## src/rtl/mem_arbiter.sv

```systemverilog
// mem_arbiter: shares one single-port RAM between the rcpu core and a DMA engine.
// Each granted request is registered onto the RAM port for one cycle (GNT), and
// the one-cycle-latency read data is routed back in the following cycle (DONE).
// Optional feature macro: MEMARB_ROUND_ROBIN_EN -- when defined, ties seen in
// IDLE go to the requester that did not win last; otherwise the CPU wins ties.
//
// Handshake: a requester raises req with addr/wdata/we and holds all of them
// stable up to and including the cycle its strobe (cpuReady / dmaAck) is high.
// The strobe is a single-cycle pulse; a new request may start the cycle after.
module mem_arbiter #(
  parameter int ADDR_W = 16,
  parameter int DATA_W = 16
) (
  input  logic              clk,
  input  logic              rst,
  input  logic              cpuReq,
  input  logic [31:0]       cpuAddr,
  input  logic [DATA_W-1:0] cpuWData,
  input  logic              cpuWE,
  output logic [DATA_W-1:0] cpuRData,
  output logic              cpuReady,
  input  logic              dmaReq,
  input  logic [ADDR_W-1:0] dmaAddr,
  input  logic [DATA_W-1:0] dmaWData,
  input  logic              dmaWE,
  output logic [DATA_W-1:0] dmaRData,
  output logic              dmaAck,
  output logic [ADDR_W-1:0] ramAddr,
  output logic [DATA_W-1:0] ramWData,
  output logic              ramWE,
  input  logic [DATA_W-1:0] ramRData,
  output logic              lastGnt,
  output logic [2:0]        dbgState
);

  typedef enum logic [2:0] {
    IDLE     = 3'd0,
    GNT_CPU  = 3'd1,
    GNT_DMA  = 3'd2,
    DONE_CPU = 3'd3,
    DONE_DMA = 3'd4
  } state_t;

  // lastGnt encoding: 0 = CPU won most recently, 1 = DMA won most recently.
  localparam logic LAST_CPU = 1'b0;
  localparam logic LAST_DMA = 1'b1;

  state_t state;
  logic   accWrite;  // the access in flight is a write (ramWE is already cleared in DONE)
  logic   tieCpu;    // CPU takes a simultaneous request seen in IDLE

  // Upper CPU address bits are deliberately ignored (addresses wrap into the RAM).
  logic unused_cpu_addr_hi;
  assign unused_cpu_addr_hi = ^cpuAddr[31:ADDR_W];

`ifdef MEMARB_ROUND_ROBIN_EN
  // Tie goes to whoever did not win last time.
  assign tieCpu = (lastGnt == LAST_DMA);
`else
  // Fixed priority: CPU always wins a tie from IDLE.
  assign tieCpu = 1'b1;
`endif

  // Arbitration FSM plus the registered RAM drive and winner bookkeeping.
  always_ff @(posedge clk or negedge rst) begin
    if (!rst) begin
      state    <= IDLE;
      ramAddr  <= '0;
      ramWData <= '0;
      ramWE    <= 1'b0;
      accWrite <= 1'b0;
      lastGnt  <= LAST_DMA;
    end else begin
      case (state)
        IDLE: begin
          if (cpuReq && (!dmaReq || tieCpu)) begin
            state    <= GNT_CPU;
            ramAddr  <= cpuAddr[ADDR_W-1:0];
            ramWData <= cpuWData;
            ramWE    <= cpuWE;
            accWrite <= cpuWE;
            lastGnt  <= LAST_CPU;
          end else if (dmaReq) begin
            state    <= GNT_DMA;
            ramAddr  <= dmaAddr;
            ramWData <= dmaWData;
            ramWE    <= dmaWE;
            accWrite <= dmaWE;
            lastGnt  <= LAST_DMA;
          end
        end
        GNT_CPU: begin
          state <= DONE_CPU;
          ramWE <= 1'b0;
        end
        GNT_DMA: begin
          state <= DONE_DMA;
          ramWE <= 1'b0;
        end
        // The just-served CPU still shows its old request here, so only DMA is looked at.
        DONE_CPU: begin
          if (dmaReq) begin
            state    <= GNT_DMA;
            ramAddr  <= dmaAddr;
            ramWData <= dmaWData;
            ramWE    <= dmaWE;
            accWrite <= dmaWE;
            lastGnt  <= LAST_DMA;
          end else begin
            state <= IDLE;
          end
        end
        // Mirror of DONE_CPU: hand over straight to a waiting CPU.
        DONE_DMA: begin
          if (cpuReq) begin
            state    <= GNT_CPU;
            ramAddr  <= cpuAddr[ADDR_W-1:0];
            ramWData <= cpuWData;
            ramWE    <= cpuWE;
            accWrite <= cpuWE;
            lastGnt  <= LAST_CPU;
          end else begin
            state <= IDLE;
          end
        end
        default: begin
          state <= IDLE;
          ramWE <= 1'b0;
        end
      endcase
    end
  end

  // Strobes and return data decode purely from the state register.
  always_comb begin
    cpuReady = (state == DONE_CPU);
    dmaAck   = (state == DONE_DMA);
    cpuRData = (cpuReady && !accWrite) ? ramRData : '0;
    dmaRData = (dmaAck && !accWrite) ? ramRData : '0;
    dbgState = state;
  end

endmodule

```

## config.mk

```make
export PLATFORM = asap7
export DESIGN_NAME = mem_arbiter
export DESIGN_NICKNAME = d
export VERILOG_FILES = /design/src/rtl/mem_arbiter.sv
export SDC_FILE = /design/constraint.sdc
export NUM_CORES = 1
export LEC_CHECK = 0
export BUFFER_PORTS_ARGS = -buffer_cell BUFx2_ASAP7_75t_R
export CORE_MARGIN = 1
export CORE_UTILIZATION = 50
export CORNER = BC
export DETAILED_ROUTE_END_ITERATION = 8
export GPL_TIMING_DRIVEN = 0
export PLACE_DENSITY = 0.95
export SYNTH_ARGS = -nofsm -noshare
export SYNTH_HDL_FRONTEND = slang
export SYNTH_SLANG_ARGS = --single-unit
```

## constraint.sdc

```tcl
# times in ps, capacitances in fF
create_clock -name clk -period 290 [get_ports clk]
set_input_delay 29 -clock clk [delete_from_list [all_inputs] [get_ports clk]]
set_output_delay 29 -clock clk [all_outputs]
set_load 2 [all_outputs]
```

# ---- After elaboration in Yosys (flattened, before gate mapping)
# Index checks and enable logic that the tools add are counted.
dict set report classes {
  eq_ne 6
  n_mux 26
  n_reduce_logical 6
}
# operator n
set op_table {}
lappend op_table {{16-bit 2-to-1 mux} 8}
lappend op_table {{16-bit case mux with 3 select lines} 2}
lappend op_table {{3-bit case mux with 5 select lines} 1}
lappend op_table {{1-bit 2-to-1 mux} 9}
lappend op_table {{1-bit case mux with 3 select lines} 3}
lappend op_table {{3-bit by 2-bit equality test with 1-bit output (second input constant)} 2}
lappend op_table {{3-bit 2-to-1 mux} 2}
lappend op_table {{3-bit by 1-bit equality test with 1-bit output (second input constant)} 1}
lappend op_table {{3-bit equality test (second input constant)} 1}
lappend op_table {{3-bit logical NOT} 1}
lappend op_table {{3-bit inequality test (second input constant)} 1}
lappend op_table {{3-bit nonzero test} 1}
lappend op_table {{1-bit logical AND} 2}
lappend op_table {{2-bit 2-to-1 mux} 1}
lappend op_table {{2-bit inequality test (second input constant)} 1}
lappend op_table {{2-bit AND reduction} 1}
lappend op_table {{1-bit logical NOT} 1}
dict set report word_totals {
  reg_bits 38
  in_bits 102
  out_inout_bits 71
  wordCells 44
}

# ---- Logic depth before layout (Yosys ltp)
# Gate-level depths: netlist of the first run.
dict set report depth {
  depth_word 3
  depth_mapped 7
  depth_no_buf 5
}

# ---- Worst setup path after synthesis of the first run
# Ideal clock, no wire load.
dict set report synth_path {
  path_type {register to output}
  from {register state[2] (netlist: dbgState[2])}
  to {output cpuRData[10]}
  arrival_ps 145.7
  slack_ps 115.3
  stages_incl_launch_ff 5
  path_buffers 2
  path_cell_list {DFFASRHQNx1 > BUFx2 > AND3x1 > BUFx2 > AND2x2}
}
dict set report synth_between {
  elab_chain_len 3
}
# item line
set synth_rtl {}
lappend synth_rtl {{start: declaration} 48} ;# state_t state;
lappend synth_rtl {{start signal: assignment} 67} ;# state <= IDLE;
lappend synth_rtl {{start signal: assignment} 77} ;# state <= GNT_CPU;
lappend synth_rtl {{start signal: assignment} 84} ;# state <= GNT_DMA;
lappend synth_rtl {{3-bit by 2-bit equality test with 1-bit output} 136} ;# cpuReady = (state == DONE_CPU);
lappend synth_rtl {{1-bit logical AND} 138} ;# cpuRData = (cpuReady && !accWrite) ? ramRData : '0;
lappend synth_rtl {{16-bit 2-to-1 mux} 138}
lappend synth_rtl {{end: declaration} 20} ;# output logic [DATA_W-1:0] cpuRData,
# Every way passes these cells.

# ---- Worst setup path after layout of the first run
dict set report layout_path {
  from {register state[2] (netlist: dbgState[2])}
  to {output cpuRData[8]}
}
# Same word-level chain as after synthesis.

==> reports/metrics.yaml, run 1 <==
syn_avg_cell_area_um2: 0.1257
cts_made_buffers: 5
start_util_pct: 52.16
synth_seq_area_share_pct: 38.19
n_fill_cell: 415
cp.arrival_ps: 215
cp-start-kind: "register"
end_kind: "primary output"
clkPwrFrac_pct: 9.7
grt_usage_pct: 10.85
cts.sinks: 38
gp_congestion: 0.5680
yosys_warnings: 1
io_pins: 173
synth.top_cell.area_share_pct: 38.19
critPathMaxStageDelay_ps: 53
rows: 31
dieArea_um2: 114.2
cpMostUsedCell: "BUFx2"
grt_start_max_net_pins: 39
grt_setup_unrepaired: "false"
dp_hpwl_um: 815.2
synth_area_leader_cell: "DFFASRHQNx1"
period_needed_ps: 243.9
coreArea_um2: 72.32
total_power_mw: 1.380
finalSetupTns_ps: 0
drtIter0Drc: 87
cts_root_buffer: "BUFx2"
crit_type: "register to primary output"
grt_pass1_vias: 3499
p_sw_share_pct: 40.21
switchingPower_mw: 0.5549
via_count: 3493
ir_worst_vdd_mv: 6.534
drc_errors: 0
post_drt_wl_per_cell_um: 1.801
synth_area_um2: 37.72
hold_violations: 0
post-place-ws_ps: 92.77
p_comb_share_pct: 63.3
setup_slack_ps: 46.09
slew-limit-headroom_pct: 59.91
die_w_um: 10.69
portBuffers: 155
critPathBufInv: 3
n_antenna_cell: 0
intPower_mw: 0.8250
finalCritPeriodShare_pct: 84.11
min_path_type: "primary input to asynchronous set/reset pin"
tritoncts: "done"
skew_ps: 3.001
clk_latency_ps: 39
drtPass1Iterations: 4
postSynthCellCount: 300
required_ps: 261
grt_pass1_wl_um: 1579
crit_path_cell_trace: "BUFx2 > AND3x1 > BUFx2 > AND2x2 > BUFx2"
outcome: "finished clean"
fmax_ghz: 4.100
finalNetCount: 601
cts_setup_buffers: 0
wl_um: 1012
holdBufCountCts: 0
routed_via_density: 6.215
die_h_um: 10.69
synthDistinctLibCells: 23
cp_slowest_cell: "DFFASRHQNx1"
drv_cap: 0
clk_pin_slew_ps: 27
crit_fanout: 10
synth_area_leaders: "DFFASRHQNx1 38%, AND2x2 16%, AO32x1 11%, AO21x2 8.4%, NOR2x1 8.1%"
p_leak_nw: 28.41
power_density_mw_per_mm2: 25890
finalSetupViolCount: 0
power_frac_seq_pct: 27.0
cp_top_family: "buffers and inverters"
syn2layout_area_growth_pct: 41.32
worst_slew_pin_slew_ps: 128.3
drive_above_1_share_pct: 60.00
grt.overflow.total: 0
cts_buffer_depth: 2
drv_slew: 0
ys_ff_latch: 38
ant_nets: 0
cts_resized: 0
htree_levels: 2
cells in the final DEF (no fill, tap or decap), drive strengths merged, types with 2 or more instances in the layout:
master / count
OA21: 5
AND3: 5
AO21: 39
AND2: 70
INV: 39
NOR2: 35
DFFASRHQN: 38
AO32: 34
NAND2: 2
BUF: 188
TIEHI: 38
OR2: 2
worst paths after layout:
path	from	end	slack (ps)	cells past startpoint
setup / recovery	dbgState[2]	cpuRData[8]	46	5
hold / removal	rst	ramAddr[10]	8	1
setup reg to reg	dbgState[2]	ramWData[15]	106	6
hold reg to reg	lastGnt	lastGnt	52	2
max in group asynchronous	rst	lastGnt	236	1
min in group clk	dmaAddr[9]	ramAddr[9]	14	3
area by class of cell:
class	count	area [µm²]	area share (%)
inverter	38	1.691	3.173
tap	62	1.808	3.392
clock inverter	1	0.08748	0.1641
tie	38	1.662	3.118
multi-input combinational	197	19.04	35.72
sequential	38	14.41	27.02
buffer	26	2.537	4.759
clock buffer	7	0.7727	1.450
timing repair buffer	155	11.30	21.20
kinds of logic after synthesis:
group | after synthesis | share of synthesized area [%]
AND/OR/NAND/NOR | 115 | 26.90
buffers and inverters | 64 | 11.21
AO/OA/AOI/OAI | 82 | 23.58
other | 1 | 0.1160
flip-flops | 38 | 38.19
power by group through the flow:
stage          sequential, mW  clock, mW  combinational (mW)
4_1_cts                 0.373      0.134               0.877
3_3_place_gp            0.377          0               0.862
5_1_grt                 0.378      0.139               0.912
3_5_place_dp            0.378          0               0.874
6_report                0.373      0.133               0.874
2_1_floorplan           0.371          0               0.664
through the flow:
stage | cells | instance area [µm²] | utilization (%) | hold slack [ps]
finish | 562 | 53.30 | 73.71 | 7.520
global route | 562 | 53.30 | 73.71 | 8.770
CTS | 562 | 53.30 | 73.71 | 10.05
detailed placement | 554 | 52.44 | 72.52 | 51.13
global placement | 554 | 52.44 | 72.52 | 50.58
floorplan | 337 | 39.34 | - | 3.208
synthesized netlist by cell type, drive strengths merged:
library cell and count:
INV 38, OA21 5, BUF 26, AO32 34, AND2 70, TIEHI 1
NOR2 35, OAI21 1, OA22 1, NAND2 2, AO21 39, DFFASRHQN 38
OR5 1, OR2 2, AND3 5, AOI211 1, OA211 1
registers in the layout (all words and copies together), names as in the netlist:
signal	flops
accWrite	1
dbgState	3
ramWE	1
ramAddr	16
lastGnt	1
ramWData	16
layer usage:
layer  global-route usage, %  vias up  wire length, µm
M1                         -     1355                -
M2                     21.91     1737              323
M3                     21.78      299              476
M4                     4.508      102              133
M5                     5.101        0               79
M6                         0        0                0
M7                         0        -                0
Note: power is estimated with default switching activity, not from simulation.
==> run 2, diff against run 1 <==
--- a/config.mk
+++ b/config.mk
@@ -7,11 +7,11 @@
 export LEC_CHECK = 0
 export BUFFER_PORTS_ARGS = -buffer_cell BUFx2_ASAP7_75t_R
 export CORE_MARGIN = 1
-export CORE_UTILIZATION = 50
+export CORE_UTILIZATION = 46
 export CORNER = BC
 export DETAILED_ROUTE_END_ITERATION = 8
 export GPL_TIMING_DRIVEN = 0
-export PLACE_DENSITY = 0.95
+export PLACE_DENSITY = 0.91
 export SYNTH_ARGS = -nofsm -noshare
 export SYNTH_HDL_FRONTEND = slang
 export SYNTH_SLANG_ARGS = --single-unit
==> constraint.sdc (replaced) <==
# times in ps, capacitances in fF
create_clock -name clk -period 235 [get_ports clk]
set_input_delay 23.5 -clock clk [delete_from_list [all_inputs] [get_ports clk]]
set_output_delay 23.5 -clock clk [all_outputs]
set_load 2 [all_outputs]
==> reports/metrics.yaml, run 2 (synthesized netlist as in run 1, its figures left out) <==
crit_type: "register to primary output"
total_power_mw: 1.712  # +24%
final_common_cell: "BUFx2"
switchingPower_mw: 0.6818  # +23%
drc_errors: 0  # unchanged
min_path_type: "primary input to asynchronous set/reset pin"
drtPass1Iterations: 4  # unchanged
p_leak_nw: 28.64  # +0.79%
n_antenna_cell: 0  # unchanged
die_w_um: 11.06  # +3.5%
p_comb_share_pct: 63.6  # +0.3 points
clkPwrFrac_pct: 9.6  # about the same
drv_slew: 0  # unchanged
stdcell_area_um2: 53.54  # +0.44%
grt_setup_unrepaired: "false"
htree_levels: 2  # unchanged
fin_util_pct: 66.63  # -7.1 points
grt_usage_pct: 10.04  # -0.82 points
clk_pin_slew_ps: 25  # -2 ps
routed_via_density: 6.265  # +0.80%
grt_pass1_vias: 3526  # +0.77%
top_layer: "M5"
m4_length_um: 108  # -19%
power_density_mw_per_mm2: 31990  # +24%
tritoncts: "done"
hold_violations: 0  # unchanged
portBuffers: 155  # unchanged
syn2layout_area_growth_pct: 41.94
start_util_pct: 46.94  # -5.2 points
holdBufCountCts: 0  # unchanged
m3_length_um: 497  # +4.4%
period_needed_ps: 226.3
ant_nets: 0  # unchanged
finalSetupTns_ps: 0  # unchanged
cp.arrival_ps: 203  # -12 ps
drive_above_1_share_pct: 60.40  # +0.40 points
outcome: "finished clean"
cp-start-kind: "register"
io_pins: 173  # unchanged
slew-limit-headroom_pct: 60.40  # +0.50 points
grt_pass1_wl_um: 1597  # +1.1%
finalCritPeriodShare_pct: 96.30
via_count: 3546  # +1.5%
end_kind: "primary output"
finalNetCount: 602  # +0.17%
ir_worst_vdd_mv: 7.670  # +17%
drtIter0Drc: 114  # +31%
grt.overflow.total: 0  # unchanged
post_drt_wl_per_cell_um: 1.822  # +1.2%
m2_length_um: 337  # +4.3%
skew_ps: 3.197  # +0.1959 ps
required_ps: 212  # -50 ps
clk_latency_ps: 38  # about the same
crit_fanout: 10  # unchanged
place_area_um2: 52.56  # +0.22%
grt_start_max_net_pins: 39  # unchanged
cts_buffer_depth: 2  # unchanged
layout_common_cells: "172 x BUFx2, 69 x AND2x2, 38 x DFFASRHQNx1, 38 x TIEHIx1, 37 x INVx1"
coreArea_um2: 80.35  # +11%
worst_slew_pin_slew_ps: 126.7  # -1.590 ps
cts.sinks: 38  # unchanged
power_frac_seq_pct: 26.8  # -0.2 points
finalSetupViolCount: 0  # unchanged
fmax_ghz: 4.419
placed_cells_incl_taps: 558  # +0.72%
die_h_um: 11.06  # +3.5%
final_cell_count_no_fill: 566  # +0.71%
wl_um: 1031  # +1.9%
dp_hpwl_um: 830.8  # +1.9%
intPower_mw: 1.031  # +25%
gp_congestion: 0.5455  # -4.0%
cts_root_buffer: "BUFx2"
dieArea_um2: 122.2  # +7.0%
rows: 33  # +6.5%
cts_made_buffers: 5  # unchanged
p_sw_share_pct: 39.82  # -0.40 points
drv_cap: 0  # unchanged
run 2: through the flow:
| step | worst slack [ps] | hold slack [ps] |
|---|---|---|
| 2_1_floorplan | 65.78 | -2.292 |
| 4_1_cts | 4.533 | 6.293 |
| 3_3_place_gp | 45.58 | 50.27 |
| 3_5_place_dp | 44.22 | 50.55 |
| 5_1_grt | 0.6072 | 6.218 |
| 6_report | 8.703 | 5.633 |
run 2: worst paths after layout:
check	end	cells after the start	slack (ps)	from
worst min-delay path	dbgState[1]	1	6	rst
min in group clk	ramAddr[9]	3	10	dmaAddr[9]
worst max register to register	ramAddr[4]	7	44	dbgState[2]
worst min register to register	lastGnt	2	52	lastGnt
worst max-delay path	cpuRData[6]	6	9	dbgState[0]
max in group asynchronous	lastGnt	1	186	rst
run 2: what timing repair did:
action,CTS,global route
pin swaps,0,0
setup endpoints to repair,12,20
setup buffers,1,0
gates resized for setup,2,2
run 2: final cells by class:
class	count	area [µm²]
plain buffers	26	2.566
inverters	38	1.691
well taps	66	1.925
repair buffers	156	11.39
multi-input cells	197	19.07
tie cells	38	1.662
fillers	464	26.81
clock buffers	7	0.8311
flip-flops and latches	38	14.41
run 2: power by group through the flow:
stage | sequential, mW | combinational (mW) | clock (mW)
6_report | 0.459 | 1.09 | 0.165
2_1_floorplan | 0.458 | 0.819 | 0
3_5_place_dp | 0.467 | 1.08 | 0
4_1_cts | 0.459 | 1.09 | 0.165
5_1_grt | 0.466 | 1.13 | 0.172
3_3_place_gp | 0.465 | 1.07 | 0
run 2: layer usage:
layer  vias to the layer above  GRT usage, %
M1                        1356             -
M2                        1778         21.07
M3                         302         20.02
M4                         110         3.384
M5                           0         4.881
M6                           0             0
M7                           -             0
run 2: worst max-delay path, stage by stage, from the launching register on:
cell,delay [ps]
DFFASRHQNx1,45
BUFx4f,20
NOR2x1,15
AND3x2,29
BUFx3,21
AND2x2,17
BUFx2,15
==> run 3, diff against run 2 <==
--- a/config.mk
+++ b/config.mk
@@ -11,7 +11,8 @@
 export CORNER = BC
 export DETAILED_ROUTE_END_ITERATION = 8
 export GPL_TIMING_DRIVEN = 0
-export PLACE_DENSITY = 0.91
+export PLACE_DENSITY = 0.82
+export SETUP_SLACK_MARGIN = 50.0
 export SYNTH_ARGS = -nofsm -noshare
 export SYNTH_HDL_FRONTEND = slang
 export SYNTH_SLANG_ARGS = --single-unit
==> reports/metrics.yaml, run 3 (synthesized netlist as in run 1, its figures left out) <==
outcome: "finished clean"
total_power_mw: 1.844  # +7.7%
cts_made_buffers: 5  # unchanged
dp_hpwl_um: 793.6  # -4.5%
grt_pass1_wl_um: 1674  # +4.8%
finalSetupTns_ps: 0  # unchanged
routed_via_density: 6.365  # +1.6%
hold_violations: 0  # unchanged
start_util_pct: 46.94  # unchanged
drv_slew: 0  # unchanged
wl_um: 1118  # +8.4%
finalNetCount: 617  # +2.5%
n_antenna_cell: 0  # unchanged
clk_pin_slew_ps: 24  # about the same
min_path_type: "primary input to asynchronous set/reset pin"
n_fill_cell: 449  # -3.2%
rows: 33  # unchanged
crit_type: "register to primary output"
end_kind: "primary output"
cp-start-kind: "register"
syn2layout_area_growth_pct: 55.55
layout_common_cells: "138 x BUFx2, 45 x AND2x2, 38 x DFFASRHQNx1, 38 x TIEHIx1, 36 x INVx1"
portBuffers: 155  # unchanged
gp_congestion: 0.5566  # +2.0%
finalCritPeriodShare_pct: 87.39  # -8.9 points
cts_buffer_depth: 2  # unchanged
ant_nets: 0  # unchanged
fmax_ghz: 4.869  # +10%
ir_worst_vdd_mv: 8.518  # +11%
tritoncts: "done"
grt_usage_pct: 10.50  # +0.47 points
cts.sinks: 38  # unchanged
skew_ps: 3.033  # -0.1637 ps
drv_cap: 0  # unchanged
multi_input_area_um2: 20.73  # +8.7%
m2_length_um: 363  # +7.7%
htree_levels: 2  # unchanged
drtPass1Iterations: 3  # -1
period_needed_ps: 205.4  # -20.93 ps
die_w_um: 11.06  # unchanged
grt.overflow.total: 0  # unchanged
required_ps: 212  # about the same
die_h_um: 11.06  # unchanged
grt_setup_unrepaired: "true"
drc_errors: 0  # unchanged
drive_above_1_share_pct: 61.94  # +1.5 points
coreArea_um2: 80.35  # unchanged
slew-limit-headroom_pct: 59.43  # -0.97 points
cp.arrival_ps: 182  # -21 ps
m4_length_um: 121  # +12%
crit_fanout: 6  # -4
cts_root_buffer: "BUFx2"
power_density_mw_per_mm2: 31420  # -1.8%
drtIter0Drc: 94  # -18%
post_drt_wl_per_cell_um: 1.924  # +5.6%
io_pins: 173  # unchanged
p_leak_nw: 35.71  # +25%
fin_util_pct: 73.02  # +6.4 points
final_common_cell: "BUFx2"
via_count: 3698  # +4.3%
seqCellArea_um2: 14.41  # unchanged
grt_start_max_net_pins: 39  # unchanged
grt_pass1_vias: 3637  # +3.1%
dieArea_um2: 122.2  # unchanged
clk_latency_ps: 38  # about the same
m3_length_um: 534  # +7.4%
finalSetupViolCount: 0  # unchanged
holdBufCountCts: 0  # unchanged
worst_slew_pin_slew_ps: 129.8  # +3.103 ps
## run 3: layout make-up
type	count	share of cell area, %
inverters	38	2.932
tie cells	38	2.833
clock buffers	7	0.8698
repair buffers	171	25.10
flip-flops and latches	38	24.55
multi-input cells	197	35.34
well taps	66	3.280
plain buffers	26	5.094
## run 3: final timing paths
path	from	to	slack, ps	cells past startpoint
max	dbgState[1]	cpuRData[2]	30	6
min	rst	ramAddr[14]	2	1
max reg2reg	dbgState[1]	ramAddr[15]	40	7
max in group asynchronous	rst	lastGnt	180	1
min in group clk	dmaAddr[9]	ramAddr[9]	11	3
min reg2reg	lastGnt	lastGnt	53	2
## run 3: worst max-delay path, stage by stage (launching register included)
cell,delay [ps]
DFFASRHQNx1,45
BUFx6f,16
NOR2x2,11
AND3x4,24
BUFx6f,16
AND2x4,16
BUFx6f,12
## run 3: repair_timing
action	in CTS	in global routing
pin swaps	4	20
setup buffers	8	5
gates resized for setup	67	61
endpoints found under the setup margin	32	64
gates cloned	2	1
## run 3: metal layers
layer	vias up	part of all wire, %	track usage, %
M5	0	8.8	5.836
M3	357	48	20.30
M1	1386	-	-
M2	1846	32	22.15
M6	0	0	0
M4	109	11	3.548
M7	-	0	0
## run 3: where the power goes
| group | switching, mW | internal (mW) | leakage, nW |
|---|---|---|---|
| clock network | 0.0740 | 0.0396 | 0.304 |
| logic | 0.571 | 0.698 | 31.2 |
| registers | 0.0799 | 0.381 | 4.23 |
| total | 0.725 | 1.12 | 35.7 |
## run 3: metrics by stage
step	setup WS, ps	cells	instance area (µm²)	hold WS [ps]
2_1_floorplan	65.78	337	39.34	-2.292
3_5_place_dp	44.18	558	52.56	51.06
6_report	29.63	581	58.67	1.673
5_1_grt	25.57	581	58.67	3.205
4_1_cts	32.44	575	55.80	7.694
3_3_place_gp	45.65	558	52.56	50.17
